===== src/rtl/pwm_pkg.sv =====
// Shared definitions for the PWM line loader: default intensity width,
// fill-state encoding and the terminal-count helper.
package pwm_pkg;

  localparam int DEF_DW = 8;

  typedef enum logic {
    FILL = 1'b0,
    FULL = 1'b1
  } fill_state_t;

  // Terminal count of a free-running counter of width w (all ones).
  function automatic logic [31:0] term_count(input int w);
    return (w >= 32) ? 32'hFFFF_FFFF : ((32'd1 << w) - 32'd1);
  endfunction

endpackage


===== src/rtl/pwm_line_loader_if.sv =====
// Pixel stream handshake into the line loader: the source drives data/valid,
// the loader answers with ready. A transfer happens when valid && ready.
interface pwm_line_loader_if #(
  parameter int DW = 8
);
  logic [DW-1:0] pix_data;
  logic          pix_valid;
  logic          pix_ready;

  modport master (output pix_data, output pix_valid, input pix_ready);
  modport slave  (input pix_data, input pix_valid, output pix_ready);
endinterface


===== src/rtl/pwm_line_bank.sv =====
// N_CH x DW register array. Supports a single-entry indexed write, a
// whole-line load, a synchronous clear and an asynchronous reset clear.
// Read port is the whole line as a flat vector, channel i at [DW*i +: DW].
// Priority: clr > ld > we.
module pwm_line_bank #(
  parameter int N_CH = 4,
  parameter int DW   = 8,
  parameter int IW   = 2
) (
  input  logic               clk,
  input  logic               rst,
  input  logic               clr,
  input  logic               ld,
  input  logic [N_CH*DW-1:0] ld_data,
  input  logic               we,
  input  logic [IW-1:0]      widx,
  input  logic [DW-1:0]      wdata,
  output logic [N_CH*DW-1:0] rd_data
);

  logic [N_CH-1:0][DW-1:0] mem;

  // Update the line storage: clear, whole-line load, or single-entry write.
  always_ff @(posedge clk or posedge rst) begin
    // NOTE: the array is reset as a whole because a reset must blank the
    // displayed line immediately; a memory without reset would not allow that.
    if (rst) begin
      mem <= '0;
    end else if (clr) begin
      mem <= '0;
    end else if (ld) begin
      mem <= ld_data;
    end else if (we) begin
      mem[widx] <= wdata;
    end
  end

  assign rd_data = mem;

endmodule


===== src/rtl/pwm_line_loader.sv =====
// Line loader feeding N_CH PWM blocks. Pixels are assembled into a back bank
// and swapped into the front bank at the counter's terminal count; hsync
// pulses low for one cycle at every swap.
// Build option: define PWM_LINE_REPEAT_EN to repeat the previous line on an
// underrun; by default an underrun shows a blank (all-zero) line.
module pwm_line_loader
  import pwm_pkg::*;
#(
  parameter int N_CH = 4,
  parameter int DW   = DEF_DW
) (
  input  logic               clk,
  input  logic               rst,
  input  logic [DW-1:0]      count,
  pwm_line_loader_if.slave   pix,
  output logic [N_CH*DW-1:0] data,
  output logic               hsync,
  output logic               underrun
);

  // Index width stays at least one bit so a single-channel build still works.
  localparam int            IW   = (N_CH > 1) ? $clog2(N_CH) : 1;
  localparam logic [IW-1:0] LAST = IW'(N_CH - 1);
  localparam logic [DW-1:0] TC   = DW'(term_count(DW));

  fill_state_t          state;
  logic [IW-1:0]        idx;
  logic                 started;
  logic                 tc;
  logic                 xfer;
  logic                 swap;
  logic                 blank;
  logic [N_CH*DW-1:0]   back_line;
  logic [N_CH*DW-1:0]   front_line;

  assign tc            = (count == TC);
  assign pix.pix_ready = (state == FILL);
  assign xfer          = pix.pix_valid && pix.pix_ready;

  // The swap uses the pre-edge state, so a line completed on the swap edge
  // itself waits for the next terminal count.
  assign swap = tc && (state == FULL);

`ifdef PWM_LINE_REPEAT_EN
  assign blank = 1'b0;
`else
  assign blank = tc && (state == FILL) && started;
`endif

  // Fill FSM plus registered hsync/underrun; hsync idles at 'started' so it
  // stays low until the first line has been shown.
  always_ff @(posedge clk or posedge rst) begin
    if (rst) begin
      state    <= FILL;
      idx      <= '0;
      started  <= 1'b0;
      hsync    <= 1'b0;
      underrun <= 1'b0;
    end else begin
      // NOTE: non-blocking assignments make every branch below see the
      // pre-edge state, which is exactly the swap-decision rule we need.
      hsync    <= started;
      underrun <= 1'b0;
      case (state)
        FILL: begin
          if (tc && started) begin
            underrun <= 1'b1;
            hsync    <= 1'b0;
          end
          if (xfer) begin
            if (idx == LAST) begin
              state <= FULL;
              idx   <= '0;
            end else begin
              idx <= idx + IW'(1);
            end
          end
        end
        FULL: begin
          if (tc) begin
            state   <= FILL;
            hsync   <= 1'b0;
            started <= 1'b1;
          end
        end
        default: state <= FILL;
      endcase
    end
  end

  pwm_line_bank #(.N_CH(N_CH), .DW(DW), .IW(IW)) u_back (
    .clk     (clk),
    .rst     (rst),
    .clr     (1'b0),
    .ld      (1'b0),
    .ld_data ('0),
    .we      (xfer),
    .widx    (idx),
    .wdata   (pix.pix_data),
    .rd_data (back_line)
  );

  pwm_line_bank #(.N_CH(N_CH), .DW(DW), .IW(IW)) u_front (
    .clk     (clk),
    .rst     (rst),
    .clr     (blank),
    .ld      (swap),
    .ld_data (back_line),
    .we      (1'b0),
    .widx    ('0),
    .wdata   ('0),
    .rd_data (front_line)
  );

  // The front bank is itself a register, so data is registered as well.
  assign data = front_line;

endmodule


===== src/flat_wrapper.sv =====
// flat-port wrapper written by rule: the top's interface ports become plain ports
module pwm_line_loader_flat import pwm_pkg::*;
#(
  parameter int N_CH = 4,
  parameter int DW   = DEF_DW
)
  (clk, rst, count, data, hsync, underrun, pix_pix_data, pix_pix_valid, pix_pix_ready);
  pwm_line_loader_if #(.DW(DW)) pix_i ();
  input  logic clk;
  input  logic rst;
  input  logic [DW-1:0] count;
  output logic [N_CH*DW-1:0] data;
  output logic hsync;
  output logic underrun;
  input wire logic [$bits(pix_i.pix_data)-1:0] pix_pix_data;
  input wire logic [$bits(pix_i.pix_valid)-1:0] pix_pix_valid;
  output wire logic [$bits(pix_i.pix_ready)-1:0] pix_pix_ready;
  assign pix_i.pix_data = pix_pix_data;
  assign pix_i.pix_valid = pix_pix_valid;
  assign pix_pix_ready = pix_i.pix_ready;
  pwm_line_loader #(.N_CH(N_CH), .DW(DW)) u_core (.clk(clk), .rst(rst), .count(count), .pix(pix_i), .data(data), .hsync(hsync), .underrun(underrun));
endmodule

===== config.mk =====
export PLATFORM = asap7
export DESIGN_NAME = pwm_line_loader_flat
export DESIGN_NICKNAME = d
export VERILOG_FILES = /design/src/rtl/pwm_pkg.sv /design/src/rtl/pwm_line_loader_if.sv /design/src/rtl/pwm_line_bank.sv /design/src/rtl/pwm_line_loader.sv /design/src/flat_wrapper.sv
export SDC_FILE = /design/constraint.sdc
export NUM_CORES = 1
export LEC_CHECK = 0
export ABC_AREA = 1
export BUFFER_PORTS_ARGS = -buffer_cell BUFx2_ASAP7_75t_R
export CORE_UTILIZATION = 60
export CORNER = BC
export CTS_CLUSTER_DIAMETER = 25
export DETAILED_ROUTE_END_ITERATION = 8
export PLACE_DENSITY = 0.95
export SLEW_MARGIN = 20
export SYNTH_ARGS = -nofsm -noshare
export SYNTH_HDL_FRONTEND = slang
export SYNTH_SLANG_ARGS = --single-unit

===== constraint.sdc =====
# times in ps, capacitances in fF
create_clock -name clk -period 394 [get_ports clk]
set_clock_uncertainty 10 [all_clocks]
set_input_delay 59.1 -clock clk [delete_from_list [all_inputs] [get_ports clk]]
set_output_delay 59.1 -clock clk [all_outputs]
set_load 2 [all_outputs]

-- Yosys cells after proc, flatten, opt, wreduce, memory -nomap -nowiden
Cells that the tools add are included.
- logic and storage cells: 43
- output and inout bits: 35
- bits in read-only memories: 0
- bits in writable memories: 0
- input bits: 19
- memories: 0
- register bits: 70
- latch bits: 0
- equal/unequal tests: 2
- div/mod/pow operators: 0
- add/sub/neg operators: 1
- bitwise operators: 1
- shift-type cells: 0
- $mul: 0
- muxes and demuxes: 15
- reductions and logical operators: 9
- order comparisons: 2
- operators with widths (cell ; number):
    $mux W32 ; 2
    $bwmux W32 ; 1
    $demux W8 S2 ; 1
    $eq A8 B8 Y1 const B ; 1
    $mux W8 ; 1
    $mux W1 ; 7
    $logic_and A1 B1 Y1 ; 6
    $pmux W1 S2 ; 2
    $reduce_and A2 Y1 ; 2
    $lt A2 B3 Y1 const B ; 1
    $add A2 B1 Y2 const B ; 1
    $eq A2 B2 Y1 const B ; 1
    $ge A2 B1 Y1 const B ; 1
    $mux W2 ; 1
    $reduce_bool A2 Y1 ; 1
    $not A1 Y1 ; 1

-- Logic depth before layout (Yosys ltp)
Gate-level depths: netlist of run 1.
- depth after elaboration: 5
- mapped depth: 7
- mapped depth without buffers: 6

-- By module
From an unflattened synthesis of run 1, not the netlist that was laid out.
- cells, all modules: 462
- area total of the unflattened synthesis: 68.074 um2
- modules (own cells, without submodules) (module ; area an instance (um2) ; cells an instance ; sequential area each (um2) ; times used):
    pwm_line_bank ; 31.230 ; 213 ; 12.131 ; 2
    pwm_line_loader ; 5.613 ; 36 ; 2.274 ; 1

-- Worst setup path before layout of run 1
Ideal clock, no wire load.
- kind: reg-to-reg
- start: register u_core.state
- end: register u_core.u_back.mem (netlist bit u_core.u_back.rd_data[0])
- period minus slack after synthesis: 175.0 ps
- data arrival time: 150.4 ps
- slack: 219.0 ps
- path buffers: 3
- required time: 369.4 ps
- setup time: 14.6 ps
- stages on the path, launching flop included: 8
- cells stage by stage: DFFASRHQNx1 > BUFx6f > AND2x4 > AND3x1 > BUFx6f > BUFx12f > NAND2x1 > OA21x2
- word-level cells in the longest chain between the ends: 2
- ends and longest elaborated chain (element ; RTL line ; text):
    start: declaration ; pwm_line_loader.sv:26 ; fill_state_t state;
    start signal: assignment ; pwm_line_loader.sv:54 ; state <= FILL;
    start signal: assignment ; pwm_line_loader.sv:72 ; state <= FULL;
    start signal: assignment ; pwm_line_loader.sv:81 ; state <= FILL;
    $not A1 Y1 (no source line) ; - ;
    $logic_and A1 B1 Y1 ; pwm_line_loader.sv:38 ; assign xfer = pix.pix_valid && pix.pix_ready;
    end signal: assignment ; pwm_line_bank.sv:32 ; mem <= ld_data;
    end signal: indexed assignment ; pwm_line_bank.sv:34 ; mem[widx] <= wdata;
    end: declaration ; pwm_line_bank.sv:21 ; logic [N_CH-1:0][DW-1:0] mem;
Every way passes these cells.
A chain may end at the register's enable or synchronous reset.

-- Worst setup path in the final report of run 1
- start: register u_core.state
- end: output pix_pix_ready
- word-level cells in the longest chain between the ends: 1
- ends and longest elaborated chain (element ; RTL line ; text):
    $not A1 Y1 (no source line) ; - ;
    end: declaration ; flat_wrapper.sv:17 ; output wire logic [$bits(pix_i.pix_ready)-1:0] pix_pix_ready;
Every way passes these cells.

==> impl_metrics.ini, run 1 <==
[power]
max-vdd-ir-drop_mv = 3.62
p_leak_nw = 28.1
power_mw = 0.846
pwr_density_cell_nw_per_um2 = 15200

[cells_and_area]
antennaDiodeCount = 0
regArea_um2 = 26.5
fin_nets = 453
drive_gt1_share_pct = 25.6
multi_input_area_um2 = 15.2
fillers = 399
syn2layout_area_growth_pct = 16.3

[synth]
yosys_most_used_dff = DFFASRHQNx1
synth_cells = 313
synth_area_per_cell_um2 = 0.153
synth.most_common_cell = INVx1
yosys.cell_types.count = 21
synth_common_cells = 79 x INVx1, 70 x DFFASRHQNx1, 56 x NAND2x1, 33 x OAI21x1, 24 x OA21x2
netlist_area_um2 = 48.0
synth.top_cell.area_share_pct = 55.3
async_flop_share_pct = 100
synth_area_leader_cell = DFFASRHQNx1
ys_ff_latch = 70
yosysWarnings = 1
yosys-top-cells-area = DFFASRHQNx1 55%, NAND2x1 10%, OAI21x1 8.0%
yosysSeqAreaShare_pct = 55.3

[clock_network]
cts_buffers = 9
cts-hold-fix-buffers = 0
cts_tree = built
cts_sinks = 70
clkSlewWorstSetupHoldPaths_ps = 23
h-tree-depth = 3
post-cts-setup-buffers = 0
clkLatencyLatePin_ps = 45
clockRootBuffer = BUFx2
ctsResizeCount = 0
clock_path_buffers = 2

[die]
core_um2 = 77.0
die_y_um = 10.9
die_area_um2 = 120
start_util_pct = 62.3
pin_count = 54
num_rows = 32
die_w_um = 10.9

[setup_path]
required_ps = 325
reg2reg_to = u_core.u_back.rd_data[8]$_DFFE_PP0P_
path_max_fanout = 8
critPathKind = reg2out
worstSetupStartpointType = register
worstReg2RegStart = u_core.state$_DFF_PP0_
path_cells = BUFx2
end_kind = primary output
worstPathArrival_ps = 144
cp_slowest_stage_delay_ps = 70
rrSetupSlack_ps = 183
critPathLaunch = u_core.state$_DFF_PP0_
cp_slowest_cell = DFFASRHQNx1
crit_buf_inv = 1
critPathTopFamily = flip-flops
r2r_cells = 4

[route]
drtPass1Iterations = 2
wire_per_inst_um = 1.49
vias_per_cell = 5.71
route.detailed.drc = 0
routed_wl_um = 749
vias = 2866
ant_nets = 0
drt-initial-drc-count = 82

[timing]
max_freq_mhz = 4690
hold_viol_final = 0
worst_pin_slew_ps = 245
tns_ps = 0
relSlewSlack_pct = 23.5
rsz0062_at_grt = false
period_minus_slack_ps = 213
setup_viol = 0
drv_slew = 0
period_share_pct = 54.1

[placement]
place_congestion = 0.537
post-dp-hpwl_um = 553
io_buffers = 53

[worst_hold_path]
min_from = u_core.u_front.rd_data[15]$_DFFE_PP0P_
hold_class = reg2reg
hold-path-endpoint = u_core.u_front.rd_data[15]$_DFFE_PP0P_
whs_path_depth = 1

[grt]
grt_pass1_wl_um = 1280
grt_usage_pct = 8.32
grt_pass1_vias = 2753
grt_overflow = 0
grt_max_degree = 71

[job]
cap_violations = 0

[status]
status = completed
==> cell usage in the layout (no fill, tap or decap), drive strengths merged <==
master      n
NOR2       11
AO21        8
OA21       24
AO22        1
TIEHI      70
AND2        2
OAI21      33
BUF        70
AND4        1
INV        79
XOR2        2
AND3        4
NAND2      62
AOI21       1
DFFASRHQN  70
==> logic make-up after synthesis <==
group | share of synthesized area (%)
AOI/OAI and AO/OA | 15.2
other | 0.0911
buffers and inverters | 12.9
and+or+nand+nor | 15.9
xor gates and xnor gates | 0.668
DFF | 55.3
==> worst max-delay path by stage <==
stage | end | depth (start not counted)
after global routing | pix_pix_ready | 1
final | pix_pix_ready | 1
after detailed placement | u_core.u_front.rd_data[8]$_DFFE_PP0P_ | 7
after global placement | u_core.u_front.rd_data[9]$_DFFE_PP0P_ | 6
after CTS | pix_pix_ready | 1
after floorplan | u_core.hsync$_DFF_PP0_ | 1
==> per-layer routing <==
metal / track usage (%) / wire length, µm / vias to the layer above
M1: - / - / 1093
M2: 18.1 / 256 / 1548
M3: 16.5 / 387 / 191
M4: 3.06 / 79 / 34
M5: 3.45 / 25 / 0
M6: 0 / 0 / 0
M7: 0 / 0 / -
==> flip-flops by register name, summed over array words and instances, names as in the netlist <==
| signal | flops |
|---|---|
| u_core.hsync | 1 |
| u_core.idx | 2 |
| u_core.started | 1 |
| u_core.state | 1 |
| u_core.u_back.rd_data | 32 |
| u_core.u_front.rd_data | 32 |
| u_core.underrun | 1 |
==> metrics by stage <==
step           hold WS [ps]  std cells  util (%)  setup slack, ps  area [µm²]
6_report               27.8        502      72.5              181        55.8
5_1_grt                25.2        502      72.5              175        55.8
4_1_cts                26.4        502      72.5              180        55.8
3_5_place_dp           28.2        487      70.7              166        54.4
3_3_place_gp           28.1        485      70.2              149        54.0
2_1_floorplan          26.9        382         -              200        51.0
==> report_power, final <==
group          leakage (nW)  internal [mW]  total [mW]  switching [mW]
clock network          1.02         0.0771       0.162          0.0853
registers              8.63          0.385       0.429          0.0439
logic                  18.5          0.118       0.254           0.136
==> area by class of cell <==
type	count	share of cell area (%)
clock buffer	15	2.53
inverter	79	6.22
multi-input combinational	149	27.3
sequential	70	47.5
tap	64	3.34
tie	70	5.49
timing repair buffer	55	7.60
Power figures use the tool's default switching activity.
==> run 2: changes to the inputs <==
CORE_UTILIZATION = 52   (was 60)
PLACE_DENSITY = 0.89   (was 0.95)
clock period = 170 ps   (was 394 ps; I/O delays follow)
==> impl_metrics.ini, run 2 (synthesis results as in run 1) <==
[status]
status = completed

[grt]
grt_pass1_vias = 2747
grt_pass1_wl_um = 1290
grt_max_degree = 22
grt_usage_pct = 7.46
grt_overflow = 0

[clock_network]
clkLatencyLatePin_ps = 46
clkSlewWorstSetupHoldPaths_ps = 25
clock_path_buffers = 2
cts_buffers = 9
cts_tree = built
cts_sinks = 70
clockRootBuffer = BUFx2
h-tree-depth = 3

[cells_and_area]
syn2layout_area_growth_pct = 21.7
drive_gt1_share_pct = 30.0
fin_nets = 482
final_common_cell = BUFx2
most-common-layout-cells = 80 x BUFx2, 78 x INVx1, 70 x DFFASRHQNx1, 70 x TIEHIx1, 57 x NAND2x1
fillers = 444
antennaDiodeCount = 0

[placement]
post-dp-hpwl_um = 571
place_congestion = 0.536
io_buffers = 53

[route]
wire_per_inst_um = 1.43
route.detailed.drc = 0
routed_wl_um = 769
vias_per_cell = 5.57
vias = 2991
drt-initial-drc-count = 50
drtPass1Iterations = 3
ant_nets = 0

[setup_path]
critPathLaunch = u_core.state$_DFF_PP0_
path_max_fanout = 16
worstPathArrival_ps = 190
critPathKind = reg2reg
worstSetupStartpointType = register
required_ps = 193
worstReg2RegStart = u_core.state$_DFF_PP0_
end_kind = register

[timing]
period_minus_slack_ps = 168
relSlewSlack_pct = 82.7
hold_viol_final = 0
rsz0062_at_grt = false
drv_slew = 0
setup_viol = 0
period_share_pct = 98.6
worst_pin_slew_ps = 55.2
max_freq_mhz = 5970
hold_slack_ps = 1.98

[power]
power_mw = 1.98
pwr_density_cell_nw_per_um2 = 33900
p_leak_nw = 30.2
max-vdd-ir-drop_mv = 8.80

[die]
num_rows = 35
core_um2 = 90.3
die_area_um2 = 135
start_util_pct = 53.1
die_w_um = 11.6
pin_count = 54
die_y_um = 11.6

[worst_hold_path]
hold_class = in2reg
min_from = count[3]

[job]
cap_violations = 0
[run 2: changes by cell type in the layout (fill, tap and decap cells not counted), sizes merged]
cell / previous run / this run
INV: 79 / 82
NAND2: 62 / 63
BUF: 70 / 95
[run 2: layout make-up]
cell class / count / area (µm²) / share of cell area (%)
flip-flops and latches: 70 / 26.5 / 45.4
clock inverters: 3 / 0.233 / 0.399
well taps: 70 / 2.04 / 3.49
inverters: 79 / 3.47 / 5.94
multi-input cells: 150 / 15.3 / 26.2
tie cells: 70 / 3.06 / 5.24
repair buffers: 83 / 6.72 / 11.5
clock buffers: 12 / 1.04 / 1.77
[run 2: worst paths after layout]
kind                       slack [ps]                                endpoint  depth (start not counted)
max in group asynchronous          83              u_core.started$_DFFE_PP0P_                          6
min reg2reg                        28   u_core.u_front.rd_data[9]$_DFFE_PP0P_                          1
min in group asynchronous          11  u_core.u_front.rd_data[15]$_DFFE_PP0P_                          5
max reg2reg                         2   u_core.u_back.rd_data[14]$_DFFE_PP0P_                          6
min                                 2              u_core.started$_DFFE_PP0P_                          5
max                                 2   u_core.u_back.rd_data[14]$_DFFE_PP0P_                          6
[run 2: report_power, final]
part	internal, mW	total, mW	leakage, nW	switching (mW)
logic	0.311	0.649	20.7	0.339
registers	0.890	0.980	8.63	0.0901
clock network	0.135	0.351	0.870	0.216
total	1.34	1.98	30.2	0.645
[run 2: what timing repair did]
item                       4_1_cts  5_1_grt
gates resized for setup          0        2
hold endpoints to repair        26        9
setup endpoints to repair        1        9
setup buffers                    1        1
cloned                           0        1
hold buffers                    12        5
pin swaps                        0        1
[run 2: stage by stage]
stage	utilization, %	setup slack [ps]	std cells	TNS, ps	instance area, µm²
floorplan	-	-4.11	382	-52.9	51.0
global placement	61.5	12.7	502	0	55.6
detailed placement	61.5	6.81	502	0	55.6
CTS	64.0	0.484	530	0	57.8
global route	64.7	0.0459	537	0	58.4
finish	64.7	2.39	537	0	58.4
[run 2: layer usage]
layer | vias up | global-route usage [%] | wire, µm
M7 | - | 0 | 0
M6 | 0 | 0 | 0
M5 | 0 | 3.64 | 34
M4 | 32 | 2.54 | 83
M3 | 189 | 14.3 | 384
M2 | 1618 | 16.6 | 266
M1 | 1152 | - | -
[run 2: worst max-delay path, cell delays in order (launching register included)]
cell         delay [ps]
DFFASRHQNx1          49
BUFx3                19
AND2x4               15
AND3x1               13
BUFx6f               17
NAND2x1              10
OA21x2               17
==> run 3: changes to the inputs <==
CTS_BUF_LIST = BUFx16f_ASAP7_75t_R   (was not set)
SLEW_MARGIN = not set   (was 20)
==> impl_metrics.ini, run 3 (synthesis results as in run 1) <==
[cells_and_area]
fillers = 447
drive_gt1_share_pct = 26.7
most-common-layout-cells = 80 x INVx1, 70 x DFFASRHQNx1, 70 x TIEHIx1
fin_nets = 464
syn2layout_area_growth_pct = 22.9
final_common_cell = INVx1
antennaDiodeCount = 0

[die]
die_y_um = 11.6
start_util_pct = 53.1
die_area_um2 = 135
pin_count = 54
core_um2 = 90.3
num_rows = 35
die_w_um = 11.6

[route]
dr_wl_m3_um = 378
drt-m2-wl_um = 256
routed_wl_um = 757
drt-initial-drc-count = 24
dr_wl_m4_um = 93
wire_per_inst_um = 1.46
vias = 2858
drtPass1Iterations = 4
vias_per_cell = 5.51
route.detailed.drc = 0
ant_nets = 0

[timing]
worst_pin_slew_ps = 56.8
period_share_pct = 96.1
worst_slack_ps = 6.67
period_minus_slack_ps = 163
rsz0062_at_grt = false
hold_viol_final = 0
drv_slew = 0
relSlewSlack_pct = 82.2
max_freq_mhz = 6120
tns_ps = 0
setup_viol = 0

[setup_path]
worstPathArrival_ps = 174
critPathKind = reg2reg
required_ps = 180
worstSetupStartpointType = register
end_kind = register
path_max_fanout = 8

[clock_network]
cts_tree = built
clkSlewWorstSetupHoldPaths_ps = 8
post-cts-setup-buffers = 0
ctsResizeCount = 0
clock_path_buffers = 2
h-tree-depth = 3
cts_sinks = 70
clockRootBuffer = BUFx16f
clkLatencyLatePin_ps = 37
cts_buffers = 9

[grt]
grt_pass1_wl_um = 1280
grt_max_degree = 22
grt_pass1_vias = 2695
grt_overflow = 0
grt_usage_pct = 7.44

[placement]
place_congestion = 0.536
io_buffers = 53
post-dp-hpwl_um = 571
place_ws_ps = 6.81

[power]
clkPwrFrac_pct = 32.2
p_comb_share_pct = 26.1
seq_power_share_pct = 41.7
switching_share_pct = 29.2
p_switching_mw = 0.694
pwr_density_cell_nw_per_um2 = 40300
p_leak_nw = 31.5
internal_power_mw = 1.68
max-vdd-ir-drop_mv = 13.9

[status]
status = completed

[job]
cap_violations = 0

[worst_hold_path]
hold_class = in2async
==> run 3: power groups by stage <==
stage / clock [mW] / sequential, mW / combinational (mW)
2_1_floorplan: 0 / 0.995 / 0.528
3_3_place_gp: 0 / 0.997 / 0.602
3_5_place_dp: 0 / 1.00 / 0.611
4_1_cts: 0.768 / 0.992 / 0.616
5_1_grt: 0.788 / 1.00 / 0.650
6_report: 0.764 / 0.991 / 0.619
==> run 3: final timing paths <==
kind / end / cells past startpoint / start / slack, ps
worst max-delay path: u_core.u_back.rd_data[31]$_DFFE_PP0P_ / 5 / u_core.idx[0]$_DFFE_PP0P_ / 7
worst min-delay path: u_core.u_front.rd_data[9]$_DFFE_PP0P_ / 3 / rst / 2
worst max register to register: u_core.u_back.rd_data[31]$_DFFE_PP0P_ / 5 / u_core.idx[0]$_DFFE_PP0P_ / 7
worst min register to register: u_core.u_front.rd_data[9]$_DFFE_PP0P_ / 1 / u_core.u_front.rd_data[9]$_DFFE_PP0P_ / 28
max in group asynchronous: u_core.state$_DFF_PP0_ / 4 / rst / 95
min in group clk: u_core.underrun$_DFF_PP0_ / 4 / count[5] / 4
==> run 3: worst max-delay path, stage by stage, from the launching register on <==
cell and delay [ps]:
DFFASRHQNx1 44, INVx1 17, AND3x2 31, NAND2x2 18
NOR2x1 12, AO21x2 14
==> run 3: metrics by stage <==
step                      total power [mW]  util [%]  std cells  instance area (µm²)  hold slack (ps)
final                                 2.37      65.3        519                 59.0             1.97
after global placement                1.60      61.5        502                 55.6             26.9
after detailed placement              1.61      61.5        502                 55.6             27.0
after CTS                             2.38      65.2        518                 58.9             2.08
after floorplan                       1.52         -        382                 51.0             26.9
after global routing                  2.44      65.3        519                 59.0             3.59
==> run 3: final cells by class <==
class / instances / area, µm² / share of cell area (%)
tie cells: 70 / 3.06 / 5.19
well taps: 70 / 2.04 / 3.46
multi-input cells: 150 / 15.3 / 26.0
clock buffers: 9 / 2.89 / 4.89
repair buffers: 65 / 5.31 / 9.00
clock inverters: 6 / 0.379 / 0.643
flip-flops and latches: 70 / 26.5 / 45.0
inverters: 79 / 3.47 / 5.88
==> run 3: routing by layer <==
metal	share of wire, %	vias to the layer above	global-route usage, %
M5	3.8	0	2.94
M4	12	30	3.02
M2	34	1535	16.7
M1	-	1116	-
M6	0	0	0
M7	0	-	0
M3	50	177	14.3
==> run 3: what timing repair did <==
action / CTS / global route
setup endpoints to repair: 0 / 4
endpoints found under the hold margin: 14 / 0
hold buffers: 1 / 0
